**config.mk**
```make
export PLATFORM = ihp-sg13g2
export DESIGN_NAME = spi_slave_frm_flat
export DESIGN_NICKNAME = d
export VERILOG_FILES = /design/src/rtl/spi_slave_frm_if.sv /design/src/rtl/spi_slave_frm.sv /design/src/flat_wrapper.sv
export SDC_FILE = /design/constraint.sdc
export NUM_CORES = 1
export LEC_CHECK = 0
export BUFFER_PORTS_ARGS = -buffer_cell sg13g2_buf_4
export CORE_ASPECT_RATIO = 0.75
export CORE_MARGIN = 17
export CORE_UTILIZATION = 53
export CTS_BUF_LIST = sg13g2_buf_2
export DETAILED_ROUTE_END_ITERATION = 10
export GPL_TIMING_DRIVEN = 0
export PLACE_DENSITY = 0.75
export SETUP_SLACK_MARGIN = 0.1
export SYNTH_ARGS = -nofsm -noshare
export SYNTH_HDL_FRONTEND = slang
export SYNTH_SLANG_ARGS = --single-unit
```
**constraint.sdc**
```tcl
create_clock -name clk -period 1.2 [get_ports clk]
set_clock_uncertainty 0.05 [all_clocks]
set_input_delay 0.24 -clock clk [delete_from_list [all_inputs] [get_ports clk]]
set_output_delay 0.24 -clock clk [all_outputs]
set_load 0.01 [all_outputs]
```
**src/rtl/spi_slave_frm_if.sv**
```systemverilog
// Signal bundle between the SPI slave front end and its bus/memory side.
interface spi_slave_frm_if #(
  parameter int DATA_W = 8,
  parameter int CMD_W  = 2
);
  localparam int RX_W = CMD_W + DATA_W;

  logic              SS_n;
  logic              MOSI;
  logic [DATA_W-1:0] tx_data;
  logic              tx_valid;
  logic [RX_W-1:0]   rx_data;
  logic              rx_valid;
  logic              MISO;
  logic              busy;
  logic              frame_err;

  modport slave (
    input  SS_n, MOSI, tx_data, tx_valid,
    output rx_data, rx_valid, MISO, busy, frame_err
  );

  modport master (
    output SS_n, MOSI, tx_data, tx_valid,
    input  rx_data, rx_valid, MISO, busy, frame_err
  );
endinterface

```
**src/rtl/spi_slave_frm.sv**
```systemverilog
// SPI slave framer: command/payload deserialiser, read-data serialiser, abort/timeout handling.
// Optional even-parity framing is enabled with `define SPI_SLAVE_PARITY_EN.
module spi_slave_frm #(
  parameter int DATA_W     = 8,
  parameter int CMD_W      = 2,
  parameter int TX_TIMEOUT = 15
) (
  input logic            clk,
  input logic            rst_n,
  spi_slave_frm_if.slave bus
);
  localparam int RX_W = CMD_W + DATA_W;
`ifdef SPI_SLAVE_PARITY_EN
  localparam int PAR = 1;
`else
  localparam int PAR = 0;
`endif
  localparam int RXL     = RX_W + PAR;
  localparam int TXL     = DATA_W + PAR;
  localparam int LEN_MAX = (RXL > TXL) ? RXL : TXL;
  localparam int CNT_MAX = (LEN_MAX > TX_TIMEOUT) ? LEN_MAX : TX_TIMEOUT;
  localparam int CW      = $clog2(CNT_MAX + 1);

  localparam logic [CW-1:0] RX_LAST = CW'(RXL - 1);
  localparam logic [CW-1:0] RX_END  = CW'(RX_W);
  localparam logic [CW-1:0] TX_END  = CW'(TXL);
  localparam logic [CW-1:0] TO_LAST = CW'(TX_TIMEOUT - 1);

  typedef enum logic [2:0] {
    IDLE, CHK_CMD, WRITE, READ_ADDR, READ_WAIT, READ_DATA
  } state_t;

  state_t          state, state_d;
  logic [CW-1:0]   cnt, cnt_d;
  logic [RX_W-1:0] rx_data, rx_data_d;
  logic            rx_valid, rx_valid_d;
  logic            miso, miso_d;
  logic            frame_err, frame_err_d;
  logic            read_flag, read_flag_d;
  logic            done, done_d;
  logic            tx_ph, tx_ph_d;
  logic [TXL-1:0]  tx_sh, tx_sh_d, tx_load;
  logic            par_ok;

`ifdef SPI_SLAVE_PARITY_EN
  logic rx_par, rx_par_d;
  assign tx_load = {bus.tx_data, ^bus.tx_data};
  assign par_ok  = ~(rx_par ^ bus.MOSI);
`else
  assign tx_load = bus.tx_data;
  assign par_ok  = 1'b1;
`endif

  always_comb begin
    state_d     = state;
    cnt_d       = cnt;
    rx_data_d   = rx_data;
    rx_valid_d  = 1'b0;
    miso_d      = miso;
    frame_err_d = frame_err;
    read_flag_d = read_flag;
    done_d      = done;
    tx_ph_d     = tx_ph;
    tx_sh_d     = tx_sh;
`ifdef SPI_SLAVE_PARITY_EN
    rx_par_d    = rx_par;
`endif
    unique case (state)
      IDLE: begin
        miso_d = 1'b0;
        if (!bus.SS_n) begin
          state_d     = CHK_CMD;
          frame_err_d = 1'b0;
        end
      end
      CHK_CMD: begin
        cnt_d   = '0;
        done_d  = 1'b0;
        tx_ph_d = 1'b0;
`ifdef SPI_SLAVE_PARITY_EN
        rx_par_d = 1'b0;
`endif
        if (bus.SS_n) begin
          state_d     = IDLE;
          frame_err_d = 1'b1;
        end else if (!bus.MOSI) begin
          state_d = WRITE;
        end else if (read_flag) begin
          state_d = READ_DATA;
        end else begin
          state_d = READ_ADDR;
        end
      end
      READ_WAIT: begin
        if (bus.SS_n) begin
          state_d     = IDLE;
          frame_err_d = 1'b1;
        end else if (bus.tx_valid) begin
          // first bit goes out straight from the load; the register keeps the rest
          miso_d  = tx_load[TXL-1];
          tx_sh_d = tx_load << 1;
          cnt_d   = CW'(1);
          tx_ph_d = 1'b1;
          state_d = READ_DATA;
        end else if (cnt == TO_LAST) begin
          frame_err_d = 1'b1;
          read_flag_d = 1'b0;
          state_d     = IDLE;
        end else begin
          cnt_d = cnt + 1'b1;
        end
      end
      WRITE, READ_ADDR, READ_DATA: begin
        if (bus.SS_n) begin
          state_d = IDLE;
          miso_d  = 1'b0;
          if (!done) begin
            frame_err_d = 1'b1;
            if (tx_ph) read_flag_d = 1'b0;
          end
        end else if (done) begin
          state_d = state;
        end else if (tx_ph) begin
          if (cnt == TX_END) begin
            miso_d      = 1'b0;
            read_flag_d = 1'b0;
            done_d      = 1'b1;
          end else begin
            miso_d  = tx_sh[TXL-1];
            tx_sh_d = tx_sh << 1;
            cnt_d   = cnt + 1'b1;
          end
        end else begin
          if (cnt < RX_END) begin
            rx_data_d = {rx_data[RX_W-2:0], bus.MOSI};
`ifdef SPI_SLAVE_PARITY_EN
            rx_par_d  = rx_par ^ bus.MOSI;
`endif
          end
          cnt_d = cnt + 1'b1;
          if (cnt == RX_LAST) begin
            if (par_ok) begin
              rx_valid_d = 1'b1;
              if (state == READ_ADDR) read_flag_d = 1'b1;
              if (state == READ_DATA) begin
                state_d = READ_WAIT;
                cnt_d   = '0;
              end else begin
                done_d = 1'b1;
              end
            end else begin
              frame_err_d = 1'b1;
              done_d      = 1'b1;
            end
          end
        end
      end
      default: state_d = IDLE;
    endcase
  end

  always_ff @(posedge clk) begin
    if (!rst_n) begin
      state     <= IDLE;
      cnt       <= '0;
      rx_data   <= '0;
      rx_valid  <= 1'b0;
      miso      <= 1'b0;
      frame_err <= 1'b0;
      read_flag <= 1'b0;
      done      <= 1'b0;
      tx_ph     <= 1'b0;
      tx_sh     <= '0;
`ifdef SPI_SLAVE_PARITY_EN
      rx_par    <= 1'b0;
`endif
    end else begin
      state     <= state_d;
      cnt       <= cnt_d;
      rx_data   <= rx_data_d;
      rx_valid  <= rx_valid_d;
      miso      <= miso_d;
      frame_err <= frame_err_d;
      read_flag <= read_flag_d;
      done      <= done_d;
      tx_ph     <= tx_ph_d;
      tx_sh     <= tx_sh_d;
`ifdef SPI_SLAVE_PARITY_EN
      rx_par    <= rx_par_d;
`endif
    end
  end

  assign bus.rx_data   = rx_data;
  assign bus.rx_valid  = rx_valid;
  assign bus.MISO      = miso;
  assign bus.busy      = (state != IDLE);
  assign bus.frame_err = frame_err;
endmodule

```
**src/flat_wrapper.sv**
```systemverilog
// flat-port wrapper written by rule: the top's interface ports become plain ports
module spi_slave_frm_flat 
#(
  parameter int DATA_W     = 8,
  parameter int CMD_W      = 2,
  parameter int TX_TIMEOUT = 15
)
  (clk, rst_n, bus_SS_n, bus_MOSI, bus_tx_data, bus_tx_valid, bus_rx_data, bus_rx_valid, bus_MISO, bus_busy, bus_frame_err);
  spi_slave_frm_if #(.DATA_W(DATA_W), .CMD_W(CMD_W)) bus_i ();
  input logic clk;
  input logic rst_n;
  input wire logic [$bits(bus_i.SS_n)-1:0] bus_SS_n;
  input wire logic [$bits(bus_i.MOSI)-1:0] bus_MOSI;
  input wire logic [$bits(bus_i.tx_data)-1:0] bus_tx_data;
  input wire logic [$bits(bus_i.tx_valid)-1:0] bus_tx_valid;
  output wire logic [$bits(bus_i.rx_data)-1:0] bus_rx_data;
  output wire logic [$bits(bus_i.rx_valid)-1:0] bus_rx_valid;
  output wire logic [$bits(bus_i.MISO)-1:0] bus_MISO;
  output wire logic [$bits(bus_i.busy)-1:0] bus_busy;
  output wire logic [$bits(bus_i.frame_err)-1:0] bus_frame_err;
  assign bus_i.SS_n = bus_SS_n;
  assign bus_i.MOSI = bus_MOSI;
  assign bus_i.tx_data = bus_tx_data;
  assign bus_i.tx_valid = bus_tx_valid;
  assign bus_rx_data = bus_i.rx_data;
  assign bus_rx_valid = bus_i.rx_valid;
  assign bus_MISO = bus_i.MISO;
  assign bus_busy = bus_i.busy;
  assign bus_frame_err = bus_i.frame_err;
  spi_slave_frm #(.DATA_W(DATA_W), .CMD_W(CMD_W), .TX_TIMEOUT(TX_TIMEOUT)) u_core (.clk(clk), .rst_n(rst_n), .bus(bus_i));
endmodule
```
## Yosys cells after proc, flatten, opt, wreduce, memory -nomap -nowiden

Cells that the tools add are included.

| word-level totals | value |
|---|---|
| flip-flop bits (word level) | 31 |
| input port bits | 13 |
| output and inout port bits | 14 |
| logic and storage cells | 137 |

| operators by class | value |
|---|---|
| add/subtract/negate cells | 1 |
| order comparisons | 1 |
| equal/unequal tests | 33 |
| muxes and demuxes | 68 |
| bitwise gates (word level) | 5 |
| reduce and logical (&&, ||, !) cells | 19 |

Operator list:

| kind | count |
|---|---|
| two-way mux 8 bit | 6 |
| two-way mux 3 bit | 12 |
| two-way mux 4 bit | 9 |
| two-way mux 1 bit | 33 |
| != test 2 bit (second input constant) | 9 |
| one-hot mux 8 bit (2 select lines) | 1 |
| != test 3 x 2 -> 1 bit (second input constant) | 5 |
| != test 3 bit (second input constant) | 5 |
| AND reduction 7 bit | 2 |
| equality test 4 bit (second input constant) | 3 |
| one-hot mux 3 bit (4 select lines) | 1 |
| one-hot mux 4 bit (3 select lines) | 1 |
| AND reduction 6 bit | 2 |
| AND reduction 5 bit | 2 |
| AND reduction 9 bit | 1 |
| nonzero test 3 bit | 3 |
| equality test 3 x 2 -> 1 bit (second input constant) | 2 |
| equality test 3 bit (second input constant) | 2 |
| != test 3 x 1 -> 1 bit (second input constant) | 2 |
| one-hot mux 1 bit (2 select lines) | 3 |
| nonzero test 2 bit | 3 |
| NOT 1 bit | 5 |
| OR reduction 5 bit | 1 |
| adder 4 x 1 -> 4 bit (second input constant) | 1 |
| 12 further kinds | 13 |

## Depth between registers and ports, before layout

Gate-level depths: netlist of run 1.

| depth | value |
|---|---|
| depth in word-level cells | 7 |
| mapped depth | 8 |
| depth with buffers taken out | 6 |

## Worst setup path after synthesis of run 1

OpenSTA, ideal clock, no wires.

| timing path | value |
|---|---|
| path type | flip-flop to flip-flop |
| start point | reg u_core.state[2] |
| end point | reg u_core.tx_sh[1] |
| setup time | 0.126 ns |
| arrival | 1.016 ns |
| data required time | 1.024 ns |
| slack | 0.008 ns |
| stages on the path, launching flop included | 8 |
| path buffers | 2 |
| clock period less this slack | 1.192 ns |
| cell sequence | dfrbpq_1 nor2b_2 buf_8 nand2b_2 a221oi_1 buf_2 nand3_1 a21oi_1 |

| between the ends | value |
|---|---|
| longest elaborated chain between the ends | 4 |
| elaborated cells on any way between the ends | 14 |
| classes of those cells | eq/ne: 10; mux: 1; reduce/logical: 3 |

Ends and longest elaborated chain:

| element | line | source |
|---|---|---|
| from (decl) | spi_slave_frm.sv:33 | `state_t state, state_d;` |
| from (signal assigned) | spi_slave_frm.sv:178 | `state <= state_d;` |
| equality test 3 x 2 -> 1 bit / equality test 3 bit (equally long branches) | spi_slave_frm.sv:68 | `unique case (state)` |
| OR reduction 3 bit | spi_slave_frm.sv:68 |  |
| != test 2 bit (no line) (tied with other cells) | -- |  |
| AND reduction 7 bit (no line) | -- |  |
| to (signal assigned) | spi_slave_frm.sv:187 | `tx_sh <= tx_sh_d;` |
| to (decl) | spi_slave_frm.sv:42 | `logic [TXL-1:0] tx_sh, tx_sh_d, tx_load;` |

Several ways; a longest one is shown, not always the timed one.
A chain may end at the register's enable or synchronous reset.

## Worst setup path after layout of run 1

| timing path | value |
|---|---|
| start point | reg u_core.state[1] |
| end point | reg u_core.frame_err (netlist: u_core.bus.frame_err) |

| between the ends | value |
|---|---|
| longest elaborated chain between the ends | 4 |
| elaborated cells on any way between the ends | 16 |
| classes of those cells | eq/ne: 11; mux: 1; reduce/logical: 4 |

Ends and longest elaborated chain:

| element | line | source |
|---|---|---|
| equality test 3 x 2 -> 1 bit / equality test 3 bit (equally long branches) | spi_slave_frm.sv:68 |  |
| OR reduction 3 bit | spi_slave_frm.sv:68 |  |
| nonzero test 4 bit (no line) / != test 2 bit (equally long branches) | -- |  |
| AND reduction 7 bit (no line) | -- |  |
| to (signal assigned) | spi_slave_frm.sv:183 | `frame_err <= frame_err_d;` |
| to (decl) | spi_slave_frm.sv:38 | `logic frame_err, frame_err_d;` |

Several ways; a longest one is shown, not always the timed one.

==> results of run 1 <==
power breakdown:
part           internal [mW]  switching [mW]
registers               1.36         0.00813
logic                  0.112           0.110
clock network          0.215           0.256
area by class of cell:
type	count	area, µm²
plain buffers	14	156
clock buffers	13	118
clock inverters	2	10.9
fillers	221	969
inverters	7	38.1
multi-input cells	173	1840
flip-flops and latches	30	1480
tie cells	30	218
repair buffers	78	1030
metrics by stage:
stage | setup slack (ns) | instance area, µm²
detailed placement | -0.508 | 4030
floorplan | 0.0452 | 3570
global route | -0.199 | 4890
finish | -0.135 | 4890
CTS | -0.0737 | 4770
global placement | -0.196 | 3940
cells by family after synthesis:
family | Yosys count | synth area share
other | 1 | 0.00218
DFF | 30 | 0.441
AOI/OAI and AO/OA | 63 | 0.192
muxes | 7 | 0.0381
buffers and inverters | 21 | 0.0523
and+or+nand+nor | 103 | 0.274
what timing repair did:
item	4_1_cts	5_1_grt
hold buffers	0	0
setup buffers	34	6
pin swaps	21	11
gates resized for setup	58	18
endpoints found under the hold margin	0	0
endpoints found under the setup margin	27	30
flip-flops by register name, summed over array words and instances, names as in the netlist, 3 cells and up:
register / flops
u_core.bus.rx_data: 10
u_core.tx_sh: 7
u_core.state: 3
u_core.cnt: 4
synth_stat cells, drive strengths merged, types with 4 or more instances:
master  count
dfrbpq     30
nand2      30
a21oi      27
nand2b     24
o21ai      20
buf        14
nor2       11
nor2b      10
a21o        7
and2        7
inv         7
mux2        7
a221oi      6
nor3        5
or2         4
worst min-delay path, stage by stage:
cell	delay (ns)
buf_4	0.06
nand3_1	0.04
a21oi_1	0.05
layer usage:
layer   vias up  share of wire  routed length [µm]
Metal1     1008              -                   -
Metal2      921           0.52                4340
Metal3       97           0.43                3570
Metal4        2          0.050                 419
Metal5        -         0.0026                  22
how the worst min path moves through the flow:
| stage | slack (ns) | end | cells past startpoint |
|---|---|---|---|
| 6_report | 0.12 | u_core.tx_sh[1]$_SDFFE_PN0P_ | 3 |
| 5_1_grt | 0.1 | u_core.tx_sh[1]$_SDFFE_PN0P_ | 3 |
| 4_1_cts | 0.12 | u_core.tx_ph$_SDFFE_PN0P_ | 2 |
| 2_1_floorplan | 0.23 | u_core.tx_sh[4]$_SDFFE_PN0P_ | 2 |
| 3_5_place_dp | 0.24 | u_core.tx_sh[5]$_SDFFE_PN0P_ | 2 |
| 3_3_place_gp | 0.24 | u_core.tx_sh[1]$_SDFFE_PN0P_ | 2 |
==> results.rst, run 1 <==
.. list-table::
   :header-rows: 1

   * - Metric
     - Value
   * - Outcome
     - finished with violations
   * - Violations in the final reports
     - setup timing
   * - Die X-Extent
     - 126 µm
   * - Nature of the critical path endpoint
     - flop
   * - Pins over their slew limit
     - 0
   * - Dominant cells by area after synthesis
     - dfrbpq_1 (44%), a21oi_1 (7.1%), nand2_1 (6.5%)
   * - Most heavily used metal layer in global routing
     - Metal2
   * - Endpoint of the lowest-slack register-to-register path
     - u_core.bus.frame_err$_SDFFE_PN0P_
   * - Global routing Metal3 resource utilization
     - 0.135
   * - Number of tap instances
     - 0
   * - Half-perimeter wire length after placement
     - 5200 µm
   * - Setup violators final
     - 26
   * - Cell with the biggest individual delay on the critical path
     - dfrbpq_2
   * - Setup repair after global routing missed its margin
     - true
   * - Drt wl/cell
     - 24.1 µm
   * - Number of cells on the worst reg-to-reg path
     - 10
   * - NumNets Final
     - 356
   * - End point of the critical path
     - u_core.bus.frame_err$_SDFFE_PN0P_
   * - Initial drt markers
     - 106
   * - Post-synthesis instance area
     - 0.00333 mm²
   * - Core Region
     - 0.00586 mm²
   * - Total placed cells including tap cells
     - 292
   * - Final estimated routing congestion in global placement
     - 0.477
   * - Cells traversed along the worst timing path
     - buf_8 > buf_16 > buf_1 > nor2_2 > buf_1 > a221oi_1 > nor2b_1 > o21ai_1 > nand3b_1 > a21oi_1
   * - Rows
     - 17
   * - Final-report hold violation count
     - 0
   * - CTS clk-pin slew, worst paths
     - 0.07 ns
   * - Ratio of final minimum period to clock period
     - 1.11
   * - Number of vias after detailed routing
     - 2028
   * - Initial cell density of the core
     - 0.568
   * - Layout Cells excl Fill
     - 347
   * - Max Clock Freq
     - 749 MHz
   * - Number of global-route vias before repair
     - 2015
   * - Critical path class
     - flop to flop
   * - Total number of yosys warnings
     - 1
   * - CP Depth
     - 10
   * - Critical Path Start Type
     - flop
   * - Number of placed I/O pins
     - 27
   * - Layout cell share with drive strength beyond 1
     - 0.326
   * - IO buf count
     - 26
   * - Number of max-cap violations
     - 0
   * - Data arrival, critical path
     - 1.40 ns
   * - Global-route wire length before repair
     - 12300 µm
   * - Total number of H-tree levels
     - 3
   * - Die Y-Extent
     - 103 µm
   * - Delay of the slowest cell on the worst path
     - 0.24 ns
   * - Clock network latency to the later pin of the worst-skew pair
     - 0.25 ns
   * - Leakage power
     - 102 nW
   * - First-pass detailed-route iteration total
     - 4
   * - Number of sinks driven by the clock tree
     - 30
   * - Slack of the critical path
     - -0.135 ns
   * - Predominant post-synthesis flop cell
     - dfrbpq_1
   * - Pins over their fanout limit
     - 0
   * - Diode insertion count for antenna repair
     - 0
   * - Metal2 track utilization from global routing
     - 0.217
   * - Post-Synthesis Mean Instance Area
     - 14.8 µm²
   * - Minimum period implied by the final worst setup slack
     - 1.33 ns
   * - Metal4 capacity usage during global routing
     - 0
   * - Area growth from synthesis to layout
     - 46.9%
   * - Vias/cell
     - 5.84
   * - Count of cell types in the netlist
     - 28
   * - Yosys top cell area share
     - 0.441
   * - Leftover overflow at the end of global routing
     - 0
   * - Top cell by count, worst path
     - buf_1
   * - Top library cells by usage in the layout, fill and taps aside
     - buf_1 (40), tiehi (30), buf_4 (28), dfrbpq_1 (24), buf_2 (23)
   * - Count of mapped cells out of synthesis
     - 225
   * - Class of the tightest hold or removal check
     - input port to flop
   * - Buffer levels on the longest clock path
     - 2
   * - Number of CTS-inserted buffers
     - 9
   * - Required time of the critical path
     - 1.27 ns
   * - Synthesis-stage register bit count
     - 30
   * - Worst path buffer plus inverter count
     - 4
   * - Largest area contributor in the netlist
     - dfrbpq_1
   * - CTS tree
     - built
   * - Post-layout total power
     - 2.06 mW
   * - Startpoint of the lowest-slack hold path
     - bus_tx_data[0]
   * - Pwr/cell area
     - 422 mW/mm²
   * - Headroom to the max-slew limit
     - 0.902
   * - CP top delay family
     - buffers and inverters
   * - Clock root buffer
     - buf_2
   * - Max FO, Critical Path
     - 5
   * - Flop2flop setup slack
     - -0.13 ns
   * - Worst slack on hold paths
     - 0.122 ns
   * - Post-synthesis sequential area ratio
     - 0.441
   * - Start point of the critical path
     - u_core.state[1]$_SDFFE_PN0P_
   * - Initial antenna violation count
     - 0
   * - Measured slew at the worst slew-check pin
     - 0.247 ns
   * - Die Area
     - 0.0129 mm²
   * - Global router's overall resource usage
     - 0.0855
   * - Largest net degree at the start of global routing
     - 9
   * - Number of remaining DRC errors
     - 0
   * - Count of antenna-violating nets left after detailed routing
     - 0
   * - Most frequent standard cell in the layout excluding fill and tap cells
     - buf_1
   * - RR Startpoint
     - u_core.state[1]$_SDFFE_PN0P_
   * - Total detailed-routing wirelength
     - 8350 µm
   * - Worst ir drop on vdd
     - 3.42 mV
   * - Post-Route Utilization
     - 0.835
   * - Total negative slack
     - -2.65 ns
Power figures use the tool's default switching activity.
==> run 2: changes to the inputs <==
--- a/config.mk
+++ b/config.mk
@@ -6,14 +6,13 @@
 export NUM_CORES = 1
 export LEC_CHECK = 0
 export BUFFER_PORTS_ARGS = -buffer_cell sg13g2_buf_4
-export CORE_ASPECT_RATIO = 0.75
 export CORE_MARGIN = 17
 export CORE_UTILIZATION = 53
 export CTS_BUF_LIST = sg13g2_buf_2
 export DETAILED_ROUTE_END_ITERATION = 10
 export GPL_TIMING_DRIVEN = 0
 export PLACE_DENSITY = 0.75
-export SETUP_SLACK_MARGIN = 0.1
+export SETUP_SLACK_MARGIN = 0.3
 export SYNTH_ARGS = -nofsm -noshare
 export SYNTH_HDL_FRONTEND = slang
 export SYNTH_SLANG_ARGS = --single-unit
==> results.rst, run 2 (synthesized netlist as in run 1, its figures left out) <==
.. list-table::
   :header-rows: 1

   * - Metric
     - Value
   * - Outcome
     - finished with violations
   * - Violations in the final reports
     - setup timing
   * - IO buf count
     - 26 (unchanged)
   * - Worst ir drop on vdd
     - 7.36 mV (+110%)
   * - Headroom to the max-slew limit
     - 0.921 (+0.0193)
   * - Number of max-cap violations
     - 0 (unchanged)
   * - Die Area
     - 0.0128 mm² (-0.43%)
   * - Count of antenna-violating nets left after detailed routing
     - 0 (unchanged)
   * - Global router's overall resource usage
     - 0.0821 (-0.00335)
   * - Pwr/cell area
     - 419 mW/mm² (-0.58%)
   * - Most frequent standard cell in the layout excluding fill and tap cells
     - buf_1
   * - Ratio of final minimum period to clock period
     - 1.14 (+0.0299)
   * - NumNets Final
     - 356 (unchanged)
   * - Number of sinks driven by the clock tree
     - 30 (unchanged)
   * - Setup violators final
     - 22 (-15%)
   * - Number of vias after detailed routing
     - 1969 (-2.9%)
   * - Flop2flop setup slack
     - -0.17 ns (-0.04 ns)
   * - Clock root buffer
     - buf_2
   * - First-pass detailed-route iteration total
     - 4 (unchanged)
   * - Largest register FFs
     - 10 (unchanged)
   * - Die Y-Extent
     - 113 µm (+10%)
   * - Number of tap instances
     - 0 (unchanged)
   * - Leakage power
     - 110 nW (+7.1%)
   * - Start point of the critical path
     - u_core.state[2]$_SDFFE_PN0P_
   * - Post-layout total power
     - 2.05 mW (-0.66%)
   * - Max FO, Critical Path
     - 8 (+3)
   * - Number of cells on the worst reg-to-reg path
     - 10 (unchanged)
   * - Buffer levels on the longest clock path
     - 2 (unchanged)
   * - Leading registers by flop count
     - u_core.bus.rx_data (10), u_core.tx_sh (7), u_core.cnt (4)
   * - Die X-Extent
     - 113 µm (-9.8%)
   * - Number of global-route vias before repair
     - 1925 (-4.5%)
   * - Endpoint of the lowest-slack register-to-register path
     - u_core.cnt[2]$_SDFFE_PN0P_
   * - Vias/cell
     - 5.67 (-2.9%)
   * - Nature of the critical path endpoint
     - flop
   * - Pins over their fanout limit
     - 0 (unchanged)
   * - Largest reg by FF count
     - u_core.bus.rx_data
   * - Core Region
     - 0.00595 mm² (+1.5%)
   * - Pins over their slew limit
     - 0 (unchanged)
   * - Slack of the critical path
     - -0.171 ns (-0.0359 ns)
   * - End point of the critical path
     - u_core.cnt[2]$_SDFFE_PN0P_
   * - Critical path class
     - flop to flop
   * - Number of CTS-inserted buffers
     - 9 (unchanged)
   * - Rows
     - 20 (+3)
   * - RR Startpoint
     - u_core.state[2]$_SDFFE_PN0P_
   * - Total detailed-routing wirelength
     - 7490 µm (-10%)
   * - Setup repair after global routing missed its margin
     - true
   * - Class of the tightest hold or removal check
     - input port to flop
   * - Required time of the critical path
     - 1.28 ns (about the same)
   * - Initial cell density of the core
     - 0.559 (-0.00866)
   * - Initial antenna violation count
     - 0 (unchanged)
   * - Data arrival, critical path
     - 1.45 ns (+0.05 ns)
   * - CTS clk-pin slew, worst paths
     - 0.05 ns (-0.02 ns)
   * - CTS tree
     - built
   * - Layout cell share with drive strength beyond 1
     - 0.337 (+0.0115)
   * - Max Clock Freq
     - 730 MHz (-2.6%)
   * - Critical Path Start Type
     - flop
   * - Top library cells by usage in the layout, fill and taps aside
     - buf_1 (32), buf_4 (30), tiehi (30), buf_2 (26), nand2_1 (22)
   * - Number of placed I/O pins
     - 27 (unchanged)
   * - Drt wl/cell
     - 21.6 µm (-10%)
   * - Clock network latency to the later pin of the worst-skew pair
     - 0.24 ns (about the same)
   * - Initial drt markers
     - 151 (+42%)
   * - Minimum period implied by the final worst setup slack
     - 1.37 ns (+0.0359 ns)
   * - Largest net degree at the start of global routing
     - 9 (unchanged)
   * - Number of remaining DRC errors
     - 0 (unchanged)
   * - Final estimated routing congestion in global placement
     - 0.467 (-2.2%)
   * - Leftover overflow at the end of global routing
     - 0 (unchanged)
   * - Measured slew at the worst slew-check pin
     - 0.198 ns (-0.0484 ns)
   * - Total negative slack
     - -1.92 ns (+0.726 ns)
   * - Total number of H-tree levels
     - 3 (unchanged)
   * - Global-route wire length before repair
     - 11500 µm (-5.9%)
   * - Fill cell total of the finished layout
     - 225 (+1.8%)
   * - Diode insertion count for antenna repair
     - 0 (unchanged)
   * - # hold bufs at CTS
     - 0 (unchanged)
   * - Half-perimeter wire length after placement
     - 4810 µm (-7.5%)
   * - Final-report hold violation count
     - 0 (unchanged)
   * - Area growth from synthesis to layout
     - 46.8% (about the same)
[run 2: changes by cell type in the layout (fill, tap and decap cells not counted), moves of 4 or more]
cell      delta
a21oi_1      +7
a21oi_2      -7
buf_1        -8
buf_8        +4
dfrbpq_1    -11
dfrbpq_2    +11
nand2_1      +8
nand2_2      -8
[run 2: cell type report]
type	count	area (µm²)	share of cell area
tie	30	218	0.0445
clock inverter	2	10.9	0.00223
multi-input combinational	173	1770	0.363
timing repair buffer	78	1020	0.209
clock buffer	13	118	0.0241
buffer	14	207	0.0423
sequential	30	1500	0.307
inverter	7	38.1	0.00780
[run 2: metrics by stage]
step	area, µm²	instances	setup WS, ns	util	hold WS, ns
after global placement	3970	280	-0.214	0.666	0.240
after CTS	4650	336	-0.113	0.781	0.124
after global routing	4890	347	-0.245	0.821	0.102
after floorplan	3590	254	0.0453	-	0.228
after detailed placement	4050	292	-0.522	0.681	0.239
final	4890	347	-0.171	0.821	0.136
[run 2: repair_timing]
action / in CTS / in global routing
endpoints found under the setup margin: 31 / 42
resized for setup: 47 / 31
setup buffers: 29 / 11
pin swaps: 18 / 17
[run 2: worst min-delay path by stage]
stage | start | endpoint | slack, ns | cells past startpoint
finish | bus_MOSI | u_core.bus.rx_data[0]$_SDFFE_PN0P_ | 0.14 | 3
global route | bus_MOSI | u_core.bus.rx_data[0]$_SDFFE_PN0P_ | 0.10 | 3
CTS | rst_n | u_core.tx_ph$_SDFFE_PN0P_ | 0.12 | 2
detailed placement | u_core.bus.frame_err$_SDFFE_PN0P_ | u_core.bus.frame_err$_SDFFE_PN0P_ | 0.24 | 2
global placement | u_core.tx_sh[6]$_SDFFE_PN0P_ | u_core.tx_sh[6]$_SDFFE_PN0P_ | 0.24 | 2
floorplan | u_core.tx_sh[4]$_SDFFE_PN0P_ | u_core.tx_sh[4]$_SDFFE_PN0P_ | 0.23 | 2
[run 2: critical path: stages, from the launching register on]
cell      delay, ns
dfrbpq_2       0.20
nor2b_2        0.13
buf_8          0.10
buf_16         0.07
nand4_1        0.13
buf_1          0.11
o21ai_1        0.05
a221oi_1       0.07
buf_2          0.14
mux2_1         0.15
and2_1         0.08
[run 2: routing by layer]
metal | track usage | wire length, µm
Metal2 | 0.215 | 3890
Metal3 | 0.123 | 3130
Metal4 | 0.00151 | 466
Metal5 | 0 | 0
[run 2: where the power goes]
part | switching (mW) | total [mW] | internal [mW]
clock | 0.246 | 0.460 | 0.215
sequential | 0.00718 | 1.37 | 1.36
combinational | 0.101 | 0.217 | 0.116
==> run 3: changes to the inputs <==
--- a/config.mk
+++ b/config.mk
@@ -7,11 +7,11 @@
 export LEC_CHECK = 0
 export BUFFER_PORTS_ARGS = -buffer_cell sg13g2_buf_4
 export CORE_MARGIN = 17
-export CORE_UTILIZATION = 53
+export CORE_UTILIZATION = 55
 export CTS_BUF_LIST = sg13g2_buf_2
 export DETAILED_ROUTE_END_ITERATION = 10
 export GPL_TIMING_DRIVEN = 0
-export PLACE_DENSITY = 0.75
+export PLACE_DENSITY = 0.74
 export SETUP_SLACK_MARGIN = 0.3
 export SYNTH_ARGS = -nofsm -noshare
 export SYNTH_HDL_FRONTEND = slang
==> constraint.sdc (replaced) <==
create_clock -name clk -period 1.6 [get_ports clk]
set_clock_uncertainty 0.05 [all_clocks]
set_input_delay 0.32 -clock clk [delete_from_list [all_inputs] [get_ports clk]]
set_output_delay 0.32 -clock clk [all_outputs]
set_load 0.01 [all_outputs]
==> results.rst, run 3 (synthesized netlist as in run 1, its figures left out) <==
.. list-table::
   :header-rows: 1

   * - Metric
     - Value
   * - Critical Path Start Type
     - flop
   * - Delay of the slowest cell on the worst path
     - 0.21 ns (about the same)
   * - Number of tap instances
     - 0 (unchanged)
   * - Class of the tightest hold or removal check
     - input port to flop
   * - Startpoint of the lowest-slack hold path
     - rst_n
   * - Setup repair after global routing missed its margin
     - true
   * - Metal4 Wirelength
     - 454 µm (-2.6%)
   * - Leftover overflow at the end of global routing
     - 0 (unchanged)
   * - Number of vias after detailed routing
     - 1904 (-3.3%)
   * - Cell internal pwr
     - 1.21 mW (-29%)
   * - Global-route wire length before repair
     - 10600 µm (-7.7%)
   * - Buffer levels on the longest clock path
     - 2 (unchanged)
   * - Total number of H-tree levels
     - 3 (unchanged)
   * - Largest net degree at the start of global routing
     - 9 (unchanged)
   * - Minimum period implied by the final worst setup slack
     - 1.30 ns (-0.0685 ns)
   * - Initial cell density of the core
     - 0.570 (+0.0104)
   * - Number of remaining DRC errors
     - 0 (unchanged)
   * - Post-Place Worst Slack
     - -0.110 ns (+0.412 ns)
   * - CTS tree
     - built
   * - Cells traversed along the worst timing path
     - or2_1 > buf_8 > nor2_2 > a21o_1 > a221oi_1 > buf_2 > o21ai_1 > a221oi_1
   * - RR Startpoint
     - u_core.cnt[1]$_SDFFE_PN0P_
   * - Die X-Extent
     - 112 µm (-1.3%)
   * - Max Clock Freq
     - 768 MHz (+5.3%)
   * - Rows
     - 20 (unchanged)
   * - Worst-case hold path end point
     - u_core.tx_ph$_SDFFE_PN0P_
   * - Total detailed-routing wirelength
     - 7030 µm (-6.3%)
   * - Logic gate share of total power
     - 0.097 (-0.009)
   * - Clock network latency to the later pin of the worst-skew pair
     - 0.24 ns (about the same)
   * - Fill cell total of the finished layout
     - 250 (+11%)
   * - Nature of the critical path endpoint
     - flop
   * - Pwr/cell area
     - 318 mW/mm² (-24%)
   * - Final-report hold violation count
     - 0 (unchanged)
   * - First-pass detailed-route iteration total
     - 4 (unchanged)
   * - IO buf count
     - 26 (unchanged)
   * - Flop2flop setup slack
     - 0.30 ns (+0.47 ns)
   * - Half-perimeter wire length after placement
     - 4930 µm (+2.4%)
   * - Leakage power
     - 115 nW (+5.2%)
   * - Clock root buffer
     - buf_2
   * - Total area of multi-input combinational cells
     - 0.00173 mm² (-2.7%)
   * - Count of antenna-violating nets left after detailed routing
     - 0 (unchanged)
   * - Outcome
     - completed
   * - Top library cells by usage in the layout, fill and taps aside
     - tiehi (30), buf_1 (29), buf_4 (27), nand2_1 (26), dfrbpq_1 (25)
   * - Post-Route Utilization
     - 0.782 (-0.0390)
   * - Slack of the critical path
     - 0.298 ns (+0.469 ns)
   * - Routed Metal3 length
     - 2870 µm (-8.4%)
   * - Cell with the biggest individual delay on the critical path
     - dfrbpq_2
   * - Number of placed I/O pins
     - 27 (unchanged)
   * - Largest register FFs
     - 10 (unchanged)
   * - Die Area
     - 0.0125 mm² (-2.6%)
   * - Measured slew at the worst slew-check pin
     - 0.195 ns (-0.00368 ns)
   * - Net switching power
     - 0.248 mW (-30%)
   * - Layout cell share with drive strength beyond 1
     - 0.241 (-0.0963)
   * - Area growth from synthesis to layout
     - 37.3%
   * - Required time of the critical path
     - 1.64 ns (+0.36 ns)
   * - Vias/cell
     - 5.80 (+2.3%)
   * - Data arrival, critical path
     - 1.34 ns (-0.11 ns)
   * - Number of sinks driven by the clock tree
     - 30 (unchanged)
   * - Max FO, Critical Path
     - 8 (unchanged)
   * - Hold Path Stages
     - 2 (-1)
   * - Leading registers by flop count
     - u_core.bus.rx_data (10), u_core.tx_sh (7), u_core.cnt (4)
   * - Headroom to the max-slew limit
     - 0.922 (+0.00147)
   * - Core Region
     - 0.00584 mm² (-1.8%)
   * - Largest reg by FF count
     - u_core.bus.rx_data
   * - Sequential share of power
     - 0.706 (+0.037)
   * - Pins over their slew limit
     - 0 (unchanged)
   * - Critical path class
     - flop to flop
   * - Number of CTS-inserted buffers
     - 9 (unchanged)
   * - Proportion of total power due to net switching
     - 0.170 (-0.00252)
   * - Register area
     - 0.00148 mm² (-1.5%)
   * - Total routed wire length on the Metal2 layer
     - 3630 µm (-6.8%)
   * - Die Y-Extent
     - 112 µm (-1.3%)
   * - Clock network power share
     - 0.196 (-0.029)
   * - Number of cells on the worst reg-to-reg path
     - 8 (-2)
   * - Initial drt markers
     - 156 (+3.3%)
   * - Initial antenna violation count
     - 0 (unchanged)
   * - Endpoint of the lowest-slack register-to-register path
     - u_core.cnt[0]$_SDFFE_PN0P_
   * - Worst ir drop on vdd
     - 3.33 mV (-55%)
   * - NumNets Final
     - 341 (-4.2%)
   * - Drt wl/cell
     - 21.4 µm (-0.83%)
   * - Ratio of final minimum period to clock period
     - 0.814 (-0.328)
   * - CTS clk-pin slew, worst paths
     - 0.06 ns (about the same)
   * - Pins over their fanout limit
     - 0 (unchanged)
   * - Most frequent standard cell in the layout excluding fill and tap cells
     - tiehi
   * - Top cell by count, worst path
     - a221oi_1
   * - Final estimated routing congestion in global placement
     - 0.487 (+4.3%)
   * - Number of global-route vias before repair
     - 1848 (-4.0%)
   * - Diode insertion count for antenna repair
     - 0 (unchanged)
   * - Global router's overall resource usage
     - 0.0761 (-0.00603)
   * - Number of max-cap violations
     - 0 (unchanged)
   * - Setup violators final
     - 0 (-100%)
[run 3: cell types whose count changed in the layout (fill, tap and decap cells not counted), moves of 4 or more]
cell	before	now
dfrbpq_1	13	25
dfrbpq_2	17	5
nand2_2	8	4
buf_2	26	19
nand2_1	22	26
buf_8	15	8
[run 3: cell type report]
cell class	count	area share
clock inverter	2	0.00238
inverter	7	0.00834
buffer	14	0.0381
timing repair buffer	63	0.185
multi-input combinational	173	0.378
sequential	30	0.324
clock buffer	9	0.0179
tie	30	0.0476
[run 3: through the flow]
stage               instances  hold slack (ns)  total power, mW  cell area [µm²]  TNS [ns]
finish                    328            0.207             1.46             4570         0
global route              328            0.184             1.51             4570         0
CTS                       313            0.202             1.44             4240         0
detailed placement        292            0.248             1.16             4000    -0.522
global placement          280            0.238             1.15             3920         0
floorplan                 254            0.228             1.11             3540         0
[run 3: worst max path at each step]
stage | startpoint | end | slack [ns] | depth (start not counted)
5_1_grt | u_core.state[1]$_SDFFE_PN0P_ | u_core.cnt[0]$_SDFFE_PN0P_ | 0.21 | 9
6_report | u_core.cnt[1]$_SDFFE_PN0P_ | u_core.cnt[0]$_SDFFE_PN0P_ | 0.30 | 8
3_5_place_dp | u_core.state[1]$_SDFFE_PN0P_ | u_core.tx_sh[1]$_SDFFE_PN0P_ | -0.11 | 8
2_1_floorplan | bus_SS_n | u_core.cnt[2]$_SDFFE_PN0P_ | 0.37 | 6
3_3_place_gp | bus_tx_valid | u_core.tx_sh[1]$_SDFFE_PN0P_ | 0.16 | 7
4_1_cts | u_core.state[2]$_SDFFE_PN0P_ | u_core.tx_sh[1]$_SDFFE_PN0P_ | 0.30 | 10
[run 3: what timing repair did]
action,in CTS,in global routing
endpoints found under the setup margin,24,23
resized for setup,18,28
cloned,0,0
hold buffers,0,0
pin swaps,2,11
setup buffers,10,15
[run 3: power by group through the flow]
stage,logic (mW),clock network [mW],registers (mW)
after global placement,0.112,0,1.04
after global routing,0.155,0.331,1.03
after CTS,0.124,0.292,1.03
after floorplan,0.0723,0,1.04
final,0.142,0.285,1.03
after detailed placement,0.117,0,1.04
[run 3: routing by layer]
metal | vias up | part of all wire | GRT usage
Metal1 | 973 | - | -
Metal2 | 839 | 0.52 | 0.191
Metal3 | 84 | 0.41 | 0.122
Metal4 | 8 | 0.065 | 0
Metal5 | - | 0.0097 | 0
[run 3: critical path: cells and delay by family, from the launching register on]
family	cells	cell delay [ns]
AO/OA/AOI/OAI	4	0.50
buffers and inverters	2	0.25
flip-flops	1	0.21
AND/OR/NAND/NOR	2	0.15
